--- src/rtl/sram_pwr_pkg.sv ---
// Shared types for the SRAM bank power controller.
package sram_pwr_pkg;

    // Requested power mode as driven on mode_i.
    typedef enum logic [1:0] {
        MODE_ON   = 2'd0,
        MODE_RET  = 2'd1,
        MODE_OFF  = 2'd2,
        MODE_RSVD = 2'd3
    } mode_e;

    // Controller state, visible on state_o.
    typedef enum logic [2:0] {
        ST_ON     = 3'd0,
        ST_DRAIN  = 3'd1,
        ST_RET    = 3'd2,
        ST_PWR_DN = 3'd3,
        ST_OFF    = 3'd4,
        ST_PWR_UP = 3'd5,
        ST_WAKE   = 3'd6
    } state_e;

endpackage

--- src/rtl/sram_pwr_ctrl.sv ---
// SRAM bank power controller: sequences ON / retention / OFF transitions,
// gates bus grants while the macro is not fully powered, and flags a sticky
// error when the power switch fails to acknowledge in time.
module sram_pwr_ctrl
    import sram_pwr_pkg::*;
#(
    parameter int unsigned AckTimeout   = 32,
    parameter int unsigned WakeupCycles = 4
) (
    input  logic       clk_i,
    input  logic       rst_ni,
    input  logic       mode_valid_i,
    input  logic [1:0] mode_i,
    output logic       mode_ready_o,
    input  logic       req_i,
    output logic       gnt_o,
    output logic       sram_req_o,
    output logic       pwrgate_no,
    input  logic       pwrgate_ack_ni,
    output logic       set_retentive_no,
    output logic [2:0] state_o,
    output logic       timeout_err_o
);

    localparam int unsigned CntMax = (AckTimeout > WakeupCycles) ? AckTimeout : WakeupCycles;
    localparam int unsigned CntW   = $clog2(CntMax + 1);
    // Counters are loaded with N-1 so a phase lasts at most N cycles.
    localparam logic [CntW-1:0] AckLoad  = CntW'(AckTimeout - 1);
    localparam logic [CntW-1:0] WakeLoad = CntW'(WakeupCycles - 1);

    state_e          state_q, state_d;
    mode_e           tgt_q, tgt_d;
    logic [CntW-1:0] cnt_q, cnt_d;
    logic            err_q, err_d;

    mode_e req_mode;
    logic  mode_acc;
    logic  cnt_last;

    assign req_mode = mode_e'(mode_i);
    assign mode_acc = mode_valid_i & mode_ready_o;
    assign cnt_last = (cnt_q == '0);

    // State-decoded outputs; the macro is powered and non-retentive by default.
    always_comb begin
        gnt_o            = 1'b0;
        mode_ready_o     = 1'b0;
        pwrgate_no       = 1'b1;
        set_retentive_no = 1'b1;
        case (state_q)
            ST_ON:     begin gnt_o = 1'b1; mode_ready_o = 1'b1; end
            ST_RET:    begin set_retentive_no = 1'b0; mode_ready_o = 1'b1; end
            ST_PWR_DN: pwrgate_no = 1'b0;
            ST_OFF:    begin pwrgate_no = 1'b0; mode_ready_o = 1'b1; end
            default:   ;
        endcase
    end

    assign sram_req_o    = req_i & gnt_o;
    assign state_o       = state_q;
    assign timeout_err_o = err_q;

    // Next-state, shared phase counter and sticky timeout flag.
    always_comb begin
        state_d = state_q;
        tgt_d   = tgt_q;
        cnt_d   = cnt_q;
        err_d   = err_q;
        case (state_q)
            ST_ON: begin
                // Redundant and reserved requests are accepted and ignored.
                if (mode_acc && (req_mode == MODE_RET || req_mode == MODE_OFF)) begin
                    state_d = ST_DRAIN;
                    tgt_d   = req_mode;
                end
            end
            ST_DRAIN: begin
                // One cycle lets the last granted read return before power changes.
                if (tgt_q == MODE_OFF) begin
                    state_d = ST_PWR_DN;
                    cnt_d   = AckLoad;
                end else begin
                    state_d = ST_RET;
                end
            end
            ST_RET: begin
                if (mode_acc && req_mode == MODE_OFF) begin
                    state_d = ST_PWR_DN;
                    cnt_d   = AckLoad;
                end else if (mode_acc && req_mode == MODE_ON) begin
                    state_d = ST_WAKE;
                    cnt_d   = WakeLoad;
                end
            end
            ST_PWR_DN: begin
                if (!pwrgate_ack_ni) begin
                    state_d = ST_OFF;
                end else if (cnt_last) begin
                    state_d = ST_OFF;
                    err_d   = 1'b1;
                end else begin
                    cnt_d = cnt_q - CntW'(1);
                end
            end
            ST_OFF: begin
                // RET from OFF cannot restore contents, so it is a no-op.
                if (mode_acc && req_mode == MODE_ON) begin
                    state_d = ST_PWR_UP;
                    cnt_d   = AckLoad;
                end
            end
            ST_PWR_UP: begin
                if (pwrgate_ack_ni) begin
                    state_d = ST_WAKE;
                    cnt_d   = WakeLoad;
                end else if (cnt_last) begin
                    state_d = ST_WAKE;
                    cnt_d   = WakeLoad;
                    err_d   = 1'b1;
                end else begin
                    cnt_d = cnt_q - CntW'(1);
                end
            end
            ST_WAKE: begin
                if (cnt_last) begin
                    state_d = ST_ON;
                end else begin
                    cnt_d = cnt_q - CntW'(1);
                end
            end
            default: state_d = ST_ON;
        endcase
    end

    // State register; reset returns straight to ON regardless of phase.
    always_ff @(posedge clk_i or negedge rst_ni) begin
        if (!rst_ni) begin
            state_q <= ST_ON;
            tgt_q   <= MODE_RET;
            cnt_q   <= '0;
            err_q   <= 1'b0;
        end else begin
            state_q <= state_d;
            tgt_q   <= tgt_d;
            cnt_q   <= cnt_d;
            err_q   <= err_d;
        end
    end

endmodule

--- config.mk ---
export PLATFORM = asap7
export DESIGN_NAME = sram_pwr_ctrl
export DESIGN_NICKNAME = d
export VERILOG_FILES = /design/src/rtl/sram_pwr_pkg.sv /design/src/rtl/sram_pwr_ctrl.sv
export SDC_FILE = /design/constraint.sdc
export NUM_CORES = 1
export LEC_CHECK = 0
export ABC_AREA = 1
export BUFFER_PORTS_ARGS = -buffer_cell BUFx2_ASAP7_75t_R
export CAP_MARGIN = 20
export CORE_UTILIZATION = 58
export CORNER = TC
export DETAILED_ROUTE_END_ITERATION = 8
export PLACE_DENSITY = 0.93
export SLEW_MARGIN = 10
export SYNTH_ARGS = -nofsm -noshare
export SYNTH_HDL_FRONTEND = slang
export SYNTH_SLANG_ARGS = --single-unit
export TNS_END_PERCENT = 5
--- constraint.sdc ---
# times in ps, capacitances in fF
create_clock -name clk_i -period 380 [get_ports clk_i]
set_clock_uncertainty 20 [all_clocks]
set_input_delay 57 -clock clk_i [delete_from_list [all_inputs] [get_ports clk_i]]
set_output_delay 57 -clock clk_i [all_outputs]
set_load 2 [all_outputs]
-- Word-level counts from Yosys, hierarchy flattened
Cells that the tools add are included.
- $add $sub $neg: 1
- equal/unequal tests: 18
- muxes and demuxes: 28
- bitwise gates (word level): 2
- reductions and logical operators: 15
- operators by type and width (cell ; count):
    $mux 6 ; 8
    $pmux 6 s6 ; 1
    $mux 3 ; 9
    $pmux 3 s7 ; 1
    $ne 2x2->1 const B ; 6
    $eq 3x3->1 const B ; 3
    $ne 3x3->1 const B ; 3
    $mux 1 ; 8
    $eq 3x2->1 const B ; 2
    $logic_not 6->1 ; 1
    $reduce_and 6->1 ; 1
    $reduce_bool 6->1 ; 1
    $sub 6x1->6 const B ; 1
    $reduce_and 5->1 ; 1
    $eq 2x2->1 const B ; 2
    $eq 3x1->1 const B ; 1
    $logic_and 1x1->1 ; 3
    $logic_not 3->1 ; 1
    $reduce_and 3->1 ; 1
    $reduce_or 3->1 ; 1
    $and 1x1->1 ; 2
    $eq 2x1->1 const B ; 1
    $logic_not 2->1 ; 1
    $pmux 1 s2 ; 1
    other kinds (4) ; 4
- bits in registers: 12
- input port bits: 7
- output and inout bits: 9
- logic and storage cells: 68

-- Depth between registers and ports, before layout
Gate-level depths: netlist (run 1).
- depth in word-level cells: 8
- gate-level depth with buffers: 9
- gate-level depth less buffers: 8

-- Worst setup path after synthesis (run 1)
Ideal clock, no wire load.
- path type: reg-to-reg
- start point: reg state_q[0] (netlist: state_o[0])
- end point: reg cnt_q[0]
- arrival time: 257.1 ps
- data required time: 334.7 ps
- setup slack: 77.6 ps
- stages on the path, launching flop included: 10
- buffers on the path: 1
- period minus slack after synthesis: 302.4 ps
- path through: DFFASRHQNx1 > BUFx6f > NAND2x2 > AOI21x1 > NAND2x2 > AOI21x1 > NOR2x2 > INVx4 > NAND2x2 > OAI21x1
- cells in the longest elaborated chain, start to end: 7
- elaborated cells between the ends (all ways): 20
- RTL lines (element ; RTL line ; RTL):
    start, declared ; sram_pwr_ctrl.sv:31 ; state_e state_q, state_d;
    start signal, assigned ; sram_pwr_ctrl.sv:143 ; state_q <= state_d;
    $eq 3x3->1, or another cell as far along ; sram_pwr_ctrl.sv:50, sram_pwr_ctrl.sv:69 ;
    $reduce_or 3->1 (no line) ; - ;
    $mux 1 ; sram_pwr_ctrl.sv:50 ; case (state_q)
    $and 1x1->1 ; sram_pwr_ctrl.sv:41 ; assign mode_acc = mode_valid_i & mode_ready_o;
    $logic_and 1x1->1, on equally long branches ; sram_pwr_ctrl.sv:87, sram_pwr_ctrl.sv:90, sram_pwr_ctrl.sv:107 ;
    $ne 3x3->1 (no line), or another cell as far along ; - ;
    $reduce_and 5->1 (no line) or $pmux 6 s6 (tied branches) ; - ;
    end signal, assigned ; sram_pwr_ctrl.sv:145 ; cnt_q <= cnt_d;
    end, declared ; sram_pwr_ctrl.sv:33 ; logic [CntW-1:0] cnt_q, cnt_d;
Several ways; a longest one is shown, not always the timed one.
A chain may end at the register's enable or synchronous reset.

-- Final worst setup path (run 1)
- start point: reg state_q[0] (netlist: state_o[0])
- end point: reg cnt_q[3]
Same word-level chain as after synthesis.

==> results of run 1 <==
## power by group through the flow
stage | logic (mW) | clock network [mW] | registers (mW)
final | 0.292 | 0.0295 | 0.0822
after global routing | 0.307 | 0.0312 | 0.0836
after CTS | 0.293 | 0.0298 | 0.0824
after detailed placement | 0.291 | 0 | 0.0836
after global placement | 0.287 | 0 | 0.0828
after floorplan | 0.270 | 0 | 0.0732
## cell type report
cell class	instances	area, um^2
Multi-Input combinational cell	93	10.1
Inverter	26	1.24
Sequential cell	12	4.55
Tap cell	38	1.11
Tie cell	12	0.525
Fill cell	141	7.58
Clock buffer	4	0.394
Timing Repair Buffer	18	1.34
## cells in the mapped netlist
cell type    instances  share of area
BUFx6f               3          0.027
OR4x1                2          0.012
AND2x2               3          0.016
OA21x2               2          0.012
TIEHIx1              1         0.0027
NAND2x1             20           0.11
NOR2x2               1         0.0089
AO21x1               2          0.011
INVx2                2         0.0071
INVx3                1         0.0044
NAND2x2              5          0.044
AOI21x1             11          0.078
OAI22x1              1         0.0089
AND3x1               4          0.021
OA211x2              1         0.0071
NOR3x1               3          0.029
XOR2x2               3          0.029
NOR2x1              14          0.075
DFFASRHQNx1         12           0.28
NAND3x1              3          0.029
INVx4                1         0.0053
OAI21x1             18           0.13
INVx1               22          0.059
## metrics by stage
| stage | hold slack, ps | utilization | cells | power, mW | cell area (um^2) |
|---|---|---|---|---|---|
| finish | 8.20 | 0.718 | 203 | 0.404 | 19.3 |
| floorplan | 10.3 | - | 146 | 0.343 | 16.9 |
| global placement | 35.8 | 0.700 | 198 | 0.370 | 18.8 |
| detailed placement | 37.4 | 0.700 | 198 | 0.375 | 18.8 |
| global route | 9.00 | 0.718 | 203 | 0.421 | 19.3 |
| CTS | 8.48 | 0.718 | 203 | 0.405 | 19.3 |
## per-layer routing
metal / vias up / track usage / wire length, um
M4: 10 / 0.0179 / 16
M2: 627 / 0.139 / 95
M5: 0 / 0.0365 / 13
M3: 50 / 0.155 / 140
M1: 473 / - / -
M6: 0 / 0 / 0
M7: - / 0 / 0
## flip-flops by register name (all words and copies together) (netlist names)
register       flops
timeout_err_o      1
state_o            3
tgt_q              2
cnt_q              6
## repair_timing
action,CTS,global route
hold buffers,1,0
endpoints found under the hold margin,11,0
gates resized for setup,0,0
## cells by family (layout without fill, tap and decap cells)
logic type | after synthesis | count (layout) | synth area share
AO/OA/AOI/OAI | 35 | 35 | 0.245
XOR/XNOR | 3 | 3 | 0.0293
buffers and inverters | 29 | 48 | 0.102
flip-flops | 12 | 12 | 0.277
other | 1 | 12 | 0.00267
AND/OR/NAND/NOR | 55 | 55 | 0.343
## worst paths after layout
path | start | end | slack (ps) | depth (start not counted)
min | rst_ni | state_o[2] | 8 | 2
min in group clk_i | cnt_q[5] | cnt_q[5] | 36 | 1
max | state_o[0] | cnt_q[3] | 40 | 8
max reg2reg | state_o[0] | cnt_q[3] | 40 | 8
min reg2reg | cnt_q[5] | cnt_q[5] | 36 | 1
max in group asynchronous | rst_ni | tgt_q[0] | 293 | 2
==> impl_metrics.csv, run 1 <==
group,metric,value,unit
status,status,"finished clean",
clocking,clk-insertion-delay-late,41,ps
timing,setup_viol,0,
routing,drc,0,
die,dieWidth,7.32,um
clocking,cts_buffers,3,
worst_hold_path,hp-class,"in -> async",
routing,drtIter0Drc,27,
die,start_util,0.610,
cells_and_area,drive_gt1_frac,0.248,
clocking,cts.sinks,12,
critical_path,criticalPathCategory,"reg -> reg",
timing,worst_slew_pin_slew,88.3,ps
clocking,post-cts-setup-buffer-count,0,
power,vdd_drop_max,8.17,mV
cells_and_area,diodes,0,
critical_path,crit_slowest_cell,"DFFASRHQNx1",
synth,synth-seq-area-share,0.277,
power,p_seq_frac,0.204,
routing,drt-pass1-iter-count,2,
timing,finalCritPeriodShare,0.894,
die,die_area,53.5,um^2
critical_path,critPathBufInv,1,
die,rows,19,
timing,relSlewSlack,0.724,
timing,layout_min_cycle_time,340,ps
critical_path,cp_top_family,"simple AND/OR/NAND/NOR gates",
placement,gp_congestion,0.500,
power,power.density,20900,nW/um^2
critical_path,crit_path_frequent_cell,"NAND2x2",
critical_path,path_max_fanout,10,
timing,finalHoldViolations,0,
timing,tns,0,ps
synth,synth_cell_types,23,
global_routing,grt_max_degree,13,
routing,vias,1160,
critical_path,crit_path_cell_trace,"NAND2x2 > AOI21x1 > NAND2x2 > AOI21x1 > NOR2x2 > INVx4 > NAND2x2 > OAI21x1",
clocking,clkTransAtPathRegs,23,ps
cells_and_area,nets,173,
power,cellLeakagePower,12.5,nW
timing,rsz0062_at_grt,"no",
power,internal_power,0.183,mW
global_routing,grt_pass1_wl,469,um
clocking,tritoncts,"built",
synth,syn_area_per_cell,0.121,um^2
timing,slew_violations,0,
power,p_switching,0.221,mW
routing,postRouteAntennaNets,0,
cells_and_area,area_growth,17.6,%
power,swShare,0.548,
die,dieHeight,7.32,um
timing,worst_slack,40.3,ps
critical_path,cp-start-kind,"flip-flop",
synth,syn_area,16.4,um^2
clocking,htreeDepth,1,
placement,dp_hpwl,233,um
die,core,26.9,um^2
critical_path,cp_data_arrival_time,344,ps
placement,dp_slack,37.7,ps
clocking,cts_buffer_depth,2,
clocking,clock-root-buffer,"BUFx2",
cells_and_area,layout_common_cells,"INVx1, NAND2x1, BUFx2",
synth,ys_seq_elements,12,
global_routing,grt_pass1_vias,1136,
timing,fmaxAchievable,2940,MHz
routing,drt_wl_total,267,um
synth,syn_inst,135,
power,combPwrFrac,0.723,
critical_path,endpoint_kind,"flip-flop",
power,clkPwrFrac,0.073,
cells_and_area,final_common_cell,"INVx1",
routing,post_drt_wl_per_cell,1.32,um
die,io-pin-count,16,
critical_path,required,384,ps
synth,yosysWarnings,1,
global_routing,overflow,0,
routing,vias_per_cell,5.71,
job,max_cap_viol_count,0,
placement,port-buffer-count,15,
global_routing,grt_usage,0.0716,
critical_path,slowest_delay,96,ps
(Power assumes the default switching activity.)
==> run 2, diff against run 1 <==
--- a/config.mk
+++ b/config.mk
@@ -8,7 +8,10 @@
 export ABC_AREA = 1
 export BUFFER_PORTS_ARGS = -buffer_cell BUFx2_ASAP7_75t_R
 export CAP_MARGIN = 20
-export CORE_UTILIZATION = 58
+export CELL_PAD_IN_SITES_DETAIL_PLACEMENT = 1
+export CELL_PAD_IN_SITES_GLOBAL_PLACEMENT = 2
+export CORE_ASPECT_RATIO = 2
+export CORE_UTILIZATION = 37
 export CORNER = TC
 export DETAILED_ROUTE_END_ITERATION = 8
 export PLACE_DENSITY = 0.93
==> run 2 against run 1 <==
Power is 1.8% higher. Sequential power rose by 2%. Cell area increased by 4.5%. Global-route usage decreased by 0.97 points. Sequential share of layout area fell by 1.0 points. Combinational power is 2% higher. Count of clock-buffer cells in the layout unchanged. Clock power increased by 3%.
==> impl_metrics.csv, run 2 (same netlist as run 1, synthesis figures left out) <==
group,metric,value,unit
status,status,"finished clean",
die,start_util,0.385,
power,power.density,20400,nW/um^2
power,internal_power,0.183,mW
routing,drt_wl_total,355,um
clocking,tritoncts,"built",
cells_and_area,drive_gt1_frac,0.248,
cells_and_area,layout_common_cells,"INVx1, NAND2x1, BUFx2",
cells_and_area,fill_cells,328,
critical_path,rr_worst_depth,8,
placement,gp_congestion,0.530,
die,io-pin-count,16,
placement,dp_slack,28.7,ps
power,cellLeakagePower,12.5,nW
critical_path,crit_path_frequent_cell,"NAND2x2",
die,rows,34,
critical_path,cp_top_family,"simple AND/OR/NAND/NOR gates",
critical_path,worstReg2RegEnd,"cnt_q[2]",
critical_path,path_max_fanout,10,
critical_path,crit_path_cell_trace,"NAND2x2 > AOI21x1 > NAND2x2 > AOI21x1 > NOR2x2 > INVx4 > NAND2x2 > OAI21x1",
job,max_cap_viol_count,0,
placement,dp_hpwl,321,um
routing,vias_per_cell,4.93,
timing,setup_viol,0,
timing,finalHoldViolations,0,
critical_path,timing.rr.start,"state_o[0]",
die,dieHeight,11.4,um
cells_and_area,largest_reg_flops,6,
clocking,cts_buffers,3,
power,vdd_drop_max,4.68,mV
routing,postRouteAntennaNets,0,
die,core,42.6,um^2
routing,drt-pass1-iter-count,2,
clocking,cts_buffer_depth,2,
timing,tns,0,ps
global_routing,grt_usage,0.0619,
timing,rsz0062_at_grt,"no",
critical_path,r2r_slack,31,ps
power,combPwrFrac,0.722,
clocking,clock-root-buffer,"BUFx2",
clocking,post-cts-setup-buffer-count,0,
critical_path,cp-start-kind,"flip-flop",
placement,port-buffer-count,15,
global_routing,grt_pass1_vias,1256,
timing,slew_violations,0,
timing,fmaxAchievable,2870,MHz
cells_and_area,diodes,0,
timing,relSlewSlack,0.692,
power,swShare,0.555,
placement,place_inst,228,
routing,drtIter0Drc,4,
critical_path,startpoint,"state_o[0]",
timing,worst_slew_pin_slew,98.6,ps
critical_path,critPathBufInv,1,
critical_path,slowest_delay,99,ps
critical_path,endpoint_kind,"flip-flop",
clocking,clk-insertion-delay-late,42,ps
power,clkPwrFrac,0.074,
cells_and_area,nets,173,
clocking,htreeDepth,1,
routing,vias,1149,
power,p_seq_frac,0.204,
clocking,post_cts_resized,0,
critical_path,required,385,ps
power,p_switching,0.228,mW
cells_and_area,largest_register,"cnt_q",
timing,whs,7.76,ps
critical_path,crit_slowest_cell,"DFFASRHQNx1",
cells_and_area,area_growth,22.9,%
clocking,cts.sinks,12,
critical_path,criticalPathCategory,"reg -> reg",
critical_path,cp_data_arrival_time,353,ps
die,die_area,76.6,um^2
clocking,clkTransAtPathRegs,25,ps
global_routing,overflow,0,
die,dieWidth,6.71,um
clocking,cts_hold_buf,1,
routing,drc,0,
timing,finalCritPeriodShare,0.918,
worst_hold_path,hp-class,"in -> async",
cells_and_area,final_common_cell,"INVx1",
routing,post_drt_wl_per_cell,1.52,um
timing,layout_min_cycle_time,349,ps
global_routing,grt_max_degree,13,
timing,worst_slack,31.1,ps
global_routing,grt_pass1_wl,592,um
cells_and_area,final_cells,233,
-- run 2: cell counts in the layout (fill, tap and decap cells not counted) --
No cell type changed its count.
-- run 2: per-stage QoR --
stage | cell area (um^2) | power [mW] | util
CTS | 20.2 | 0.415 | 0.473
floorplan | 16.9 | 0.343 | -
finish | 20.2 | 0.411 | 0.473
global route | 20.2 | 0.431 | 0.473
global placement | 19.7 | 0.377 | 0.462
detailed placement | 19.7 | 0.385 | 0.462
-- run 2: how the worst max path moves through the flow --
stage | endpoint | slack, ps | depth (start not counted)
floorplan | cnt_q[0] | 78 | 9
global placement | state_o[2] | 37 | 7
detailed placement | cnt_q[1] | 29 | 8
CTS | cnt_q[2] | 31 | 8
global route | cnt_q[4] | 21 | 8
finish | cnt_q[2] | 31 | 8
-- run 2: power by group through the flow --
stage	Sequential [mW]	Combinational, mW	Clock, mW
after CTS	0.0843	0.300	0.0308
after global placement	0.0843	0.293	0
after floorplan	0.0732	0.270	0
after global routing	0.0854	0.314	0.0316
after detailed placement	0.0855	0.299	0
final	0.0840	0.297	0.0303
-- run 2: layout make-up --
| class | instances | area (um^2) | area share |
|---|---|---|---|
| clock buffers | 4 | 0.394 | 0.0195 |
| inverters | 26 | 1.24 | 0.0615 |
| tie cells | 12 | 0.525 | 0.0260 |
| multi-input cells | 93 | 10.1 | 0.503 |
| flip-flops and latches | 12 | 4.55 | 0.226 |
| repair buffers | 18 | 1.34 | 0.0665 |
| well taps | 68 | 1.98 | 0.0983 |
-- run 2: layer usage --
metal | vias to the layer above | global-route usage | wire, um
M1 | 473 | - | -
M2 | 638 | 0.0983 | 97
M3 | 32 | 0.160 | 233
M4 | 6 | 0.0182 | 18
M5 | 0 | 0.0136 | 5
M6 | 0 | 0 | 0
M7 | - | 0 | 0
-- run 2: worst register-to-register path: cells and delay by family (launching register included) --
family                 cells  stage delay, ps
and+or+nand+nor            4             109
DFF                        1              99
AOI/OAI and AO/OA          3              80
buffers and inverters      1              24
==> run 3, diff against run 2 <==
--- a/config.mk
+++ b/config.mk
@@ -11,10 +11,10 @@
 export CELL_PAD_IN_SITES_DETAIL_PLACEMENT = 1
 export CELL_PAD_IN_SITES_GLOBAL_PLACEMENT = 2
 export CORE_ASPECT_RATIO = 2
-export CORE_UTILIZATION = 37
+export CORE_UTILIZATION = 35
 export CORNER = TC
 export DETAILED_ROUTE_END_ITERATION = 8
-export PLACE_DENSITY = 0.93
+export PLACE_DENSITY = 0.89
 export SLEW_MARGIN = 10
 export SYNTH_ARGS = -nofsm -noshare
 export SYNTH_HDL_FRONTEND = slang
==> run 3 against run 2 <==
Setup slack better by 3.9 ps. Hold slack worse by 0.99 ps. Combinational power up 2%. Critical path type unchanged. Die area up 4.3%.
==> impl_metrics.csv, run 3 (same netlist as run 1, synthesis figures left out) <==
group,metric,value,unit
clocking,clkTransAtPathRegs,25,ps
power,power.total,0.415,mW
clocking,cts_buffers,3,
timing,worst_slack,35.0,ps
job,max_cap_viol_count,0,
clocking,post-cts-setup-buffer-count,0,
critical_path,required,397,ps
power,cellLeakagePower,12.6,nW
clocking,cts_buffer_depth,2,
timing,relSlewSlack,0.725,
timing,worst_slew_pin_slew,87.9,ps
timing,setup_viol,0,
cells_and_area,final_common_cell,"INVx1",
timing,finalHoldViolations,0,
critical_path,cp-start-kind,"flip-flop",
die,dieHeight,11.7,um
power,vdd_drop_max,5.23,mV
critical_path,criticalPathCategory,"reg -> reg",
clocking,cts.sinks,12,
critical_path,crit_path_frequent_cell,"NAND2x2",
cells_and_area,nets,174,
global_routing,grt_usage,0.0581,
cells_and_area,drive_gt1_frac,0.253,
critical_path,critPathBufInv,1,
critical_path,cp_data_arrival_time,362,ps
placement,dp_slack,33.2,ps
critical_path,crit_slowest_cell,"DFFASRHQNx1",
routing,drc,0,
critical_path,worstReg2RegEnd,"cnt_q[3]",
die,core,45.4,um^2
clocking,htreeDepth,1,
critical_path,slowest_delay,96,ps
placement,port-buffer-count,15,
die,die_area,79.9,um^2
routing,drt_wl_total,360,um
clocking,tritoncts,"built",
timing,slew_violations,0,
routing,post_drt_wl_per_cell,1.53,um
global_routing,grt_pass1_vias,1229,
critical_path,cp_top_family,"simple AND/OR/NAND/NOR gates",
global_routing,grt_max_degree,13,
routing,vias_per_cell,4.93,
status,status,"finished clean",
cells_and_area,diodes,0,
cells_and_area,area_growth,23.8,%
die,start_util,0.361,
timing,tns,0,ps
die,dieWidth,6.84,um
routing,drtIter0Drc,9,
routing,vias,1164,
clocking,post_cts_resized,0,
placement,dp_hpwl,322,um
cells_and_area,largest_register,"cnt_q",
timing,fmaxAchievable,2900,MHz
power,power.density,20400,nW/um^2
cells_and_area,largest_reg_flops,6,
timing,whs,6.77,ps
critical_path,rr_worst_depth,8,
die,rows,35,
placement,gp_congestion,0.522,
critical_path,path_max_fanout,10,
timing,finalCritPeriodShare,0.908,
critical_path,r2r_slack,35,ps
clocking,cts_hold_buf,1,
cells_and_area,fill_cells,324,
timing,rsz0062_at_grt,"no",
clocking,clk-insertion-delay-late,43,ps
global_routing,grt_pass1_wl,581,um
cells_and_area,layout_common_cells,"INVx1, NAND2x1, BUFx2",
critical_path,endpoint_kind,"flip-flop",
die,io-pin-count,16,
global_routing,overflow,0,
worst_hold_path,hp-class,"in -> async",
clocking,clock-root-buffer,"BUFx2",
timing,layout_min_cycle_time,345,ps
routing,postRouteAntennaNets,0,
critical_path,crit_path_cell_trace,"NAND2x2 > AOI21x1 > NAND2x2 > AOI21x1 > NOR2x2 > INVx4 > NAND2x2 > OAI21x1",
routing,drt-pass1-iter-count,3,
critical_path,timing.rr.start,"state_o[0]",
run 3: changes by cell type in the layout (fill, tap and decap cells not counted):
cell,change
BUFx3,+1
run 3: cell type report:
class                      instances  area [um^2]  share of cell area
inverter                          26         1.24              0.0610
tie                               12        0.525              0.0258
tap                               70         2.04               0.101
sequential                        12         4.55               0.224
timing repair buffer              19         1.43              0.0704
multi-input combinational         93         10.1               0.499
clock buffer                       4        0.394              0.0194
run 3: how the worst max path moves through the flow:
stage | to | from | depth (start not counted) | slack, ps
global placement | cnt_q[3] | state_o[0] | 8 | 42
floorplan | cnt_q[0] | state_o[0] | 9 | 78
global route | cnt_q[3] | state_o[0] | 8 | 20
finish | cnt_q[3] | state_o[0] | 8 | 35
detailed placement | cnt_q[3] | state_o[0] | 8 | 33
CTS | cnt_q[3] | state_o[0] | 8 | 34
run 3: metrics by stage:
stage               instances   util  area [um^2]
global route              236  0.447         20.3
CTS                       236  0.447         20.3
finish                    236  0.447         20.3
floorplan                 146      -         16.9
detailed placement        231  0.437         19.8
global placement          231  0.437         19.8
run 3: where the power goes:
part           total [mW]  switching, mW  internal (mW)
Sequential         0.0819         0.0194         0.0624
Clock              0.0307         0.0139         0.0169
Combinational       0.302          0.197          0.105
run 3: routing by layer:
layer | routed length, um | part of all wire | vias up | global-route usage
M1 | - | - | 475 | -
M2 | 93 | 0.26 | 644 | 0.0815
M3 | 239 | 0.66 | 36 | 0.159
M4 | 20 | 0.056 | 9 | 0.0147
M5 | 8 | 0.022 | 0 | 0.0183
M6 | 0 | 0 | 0 | 0
M7 | 0 | 0 | - | 0
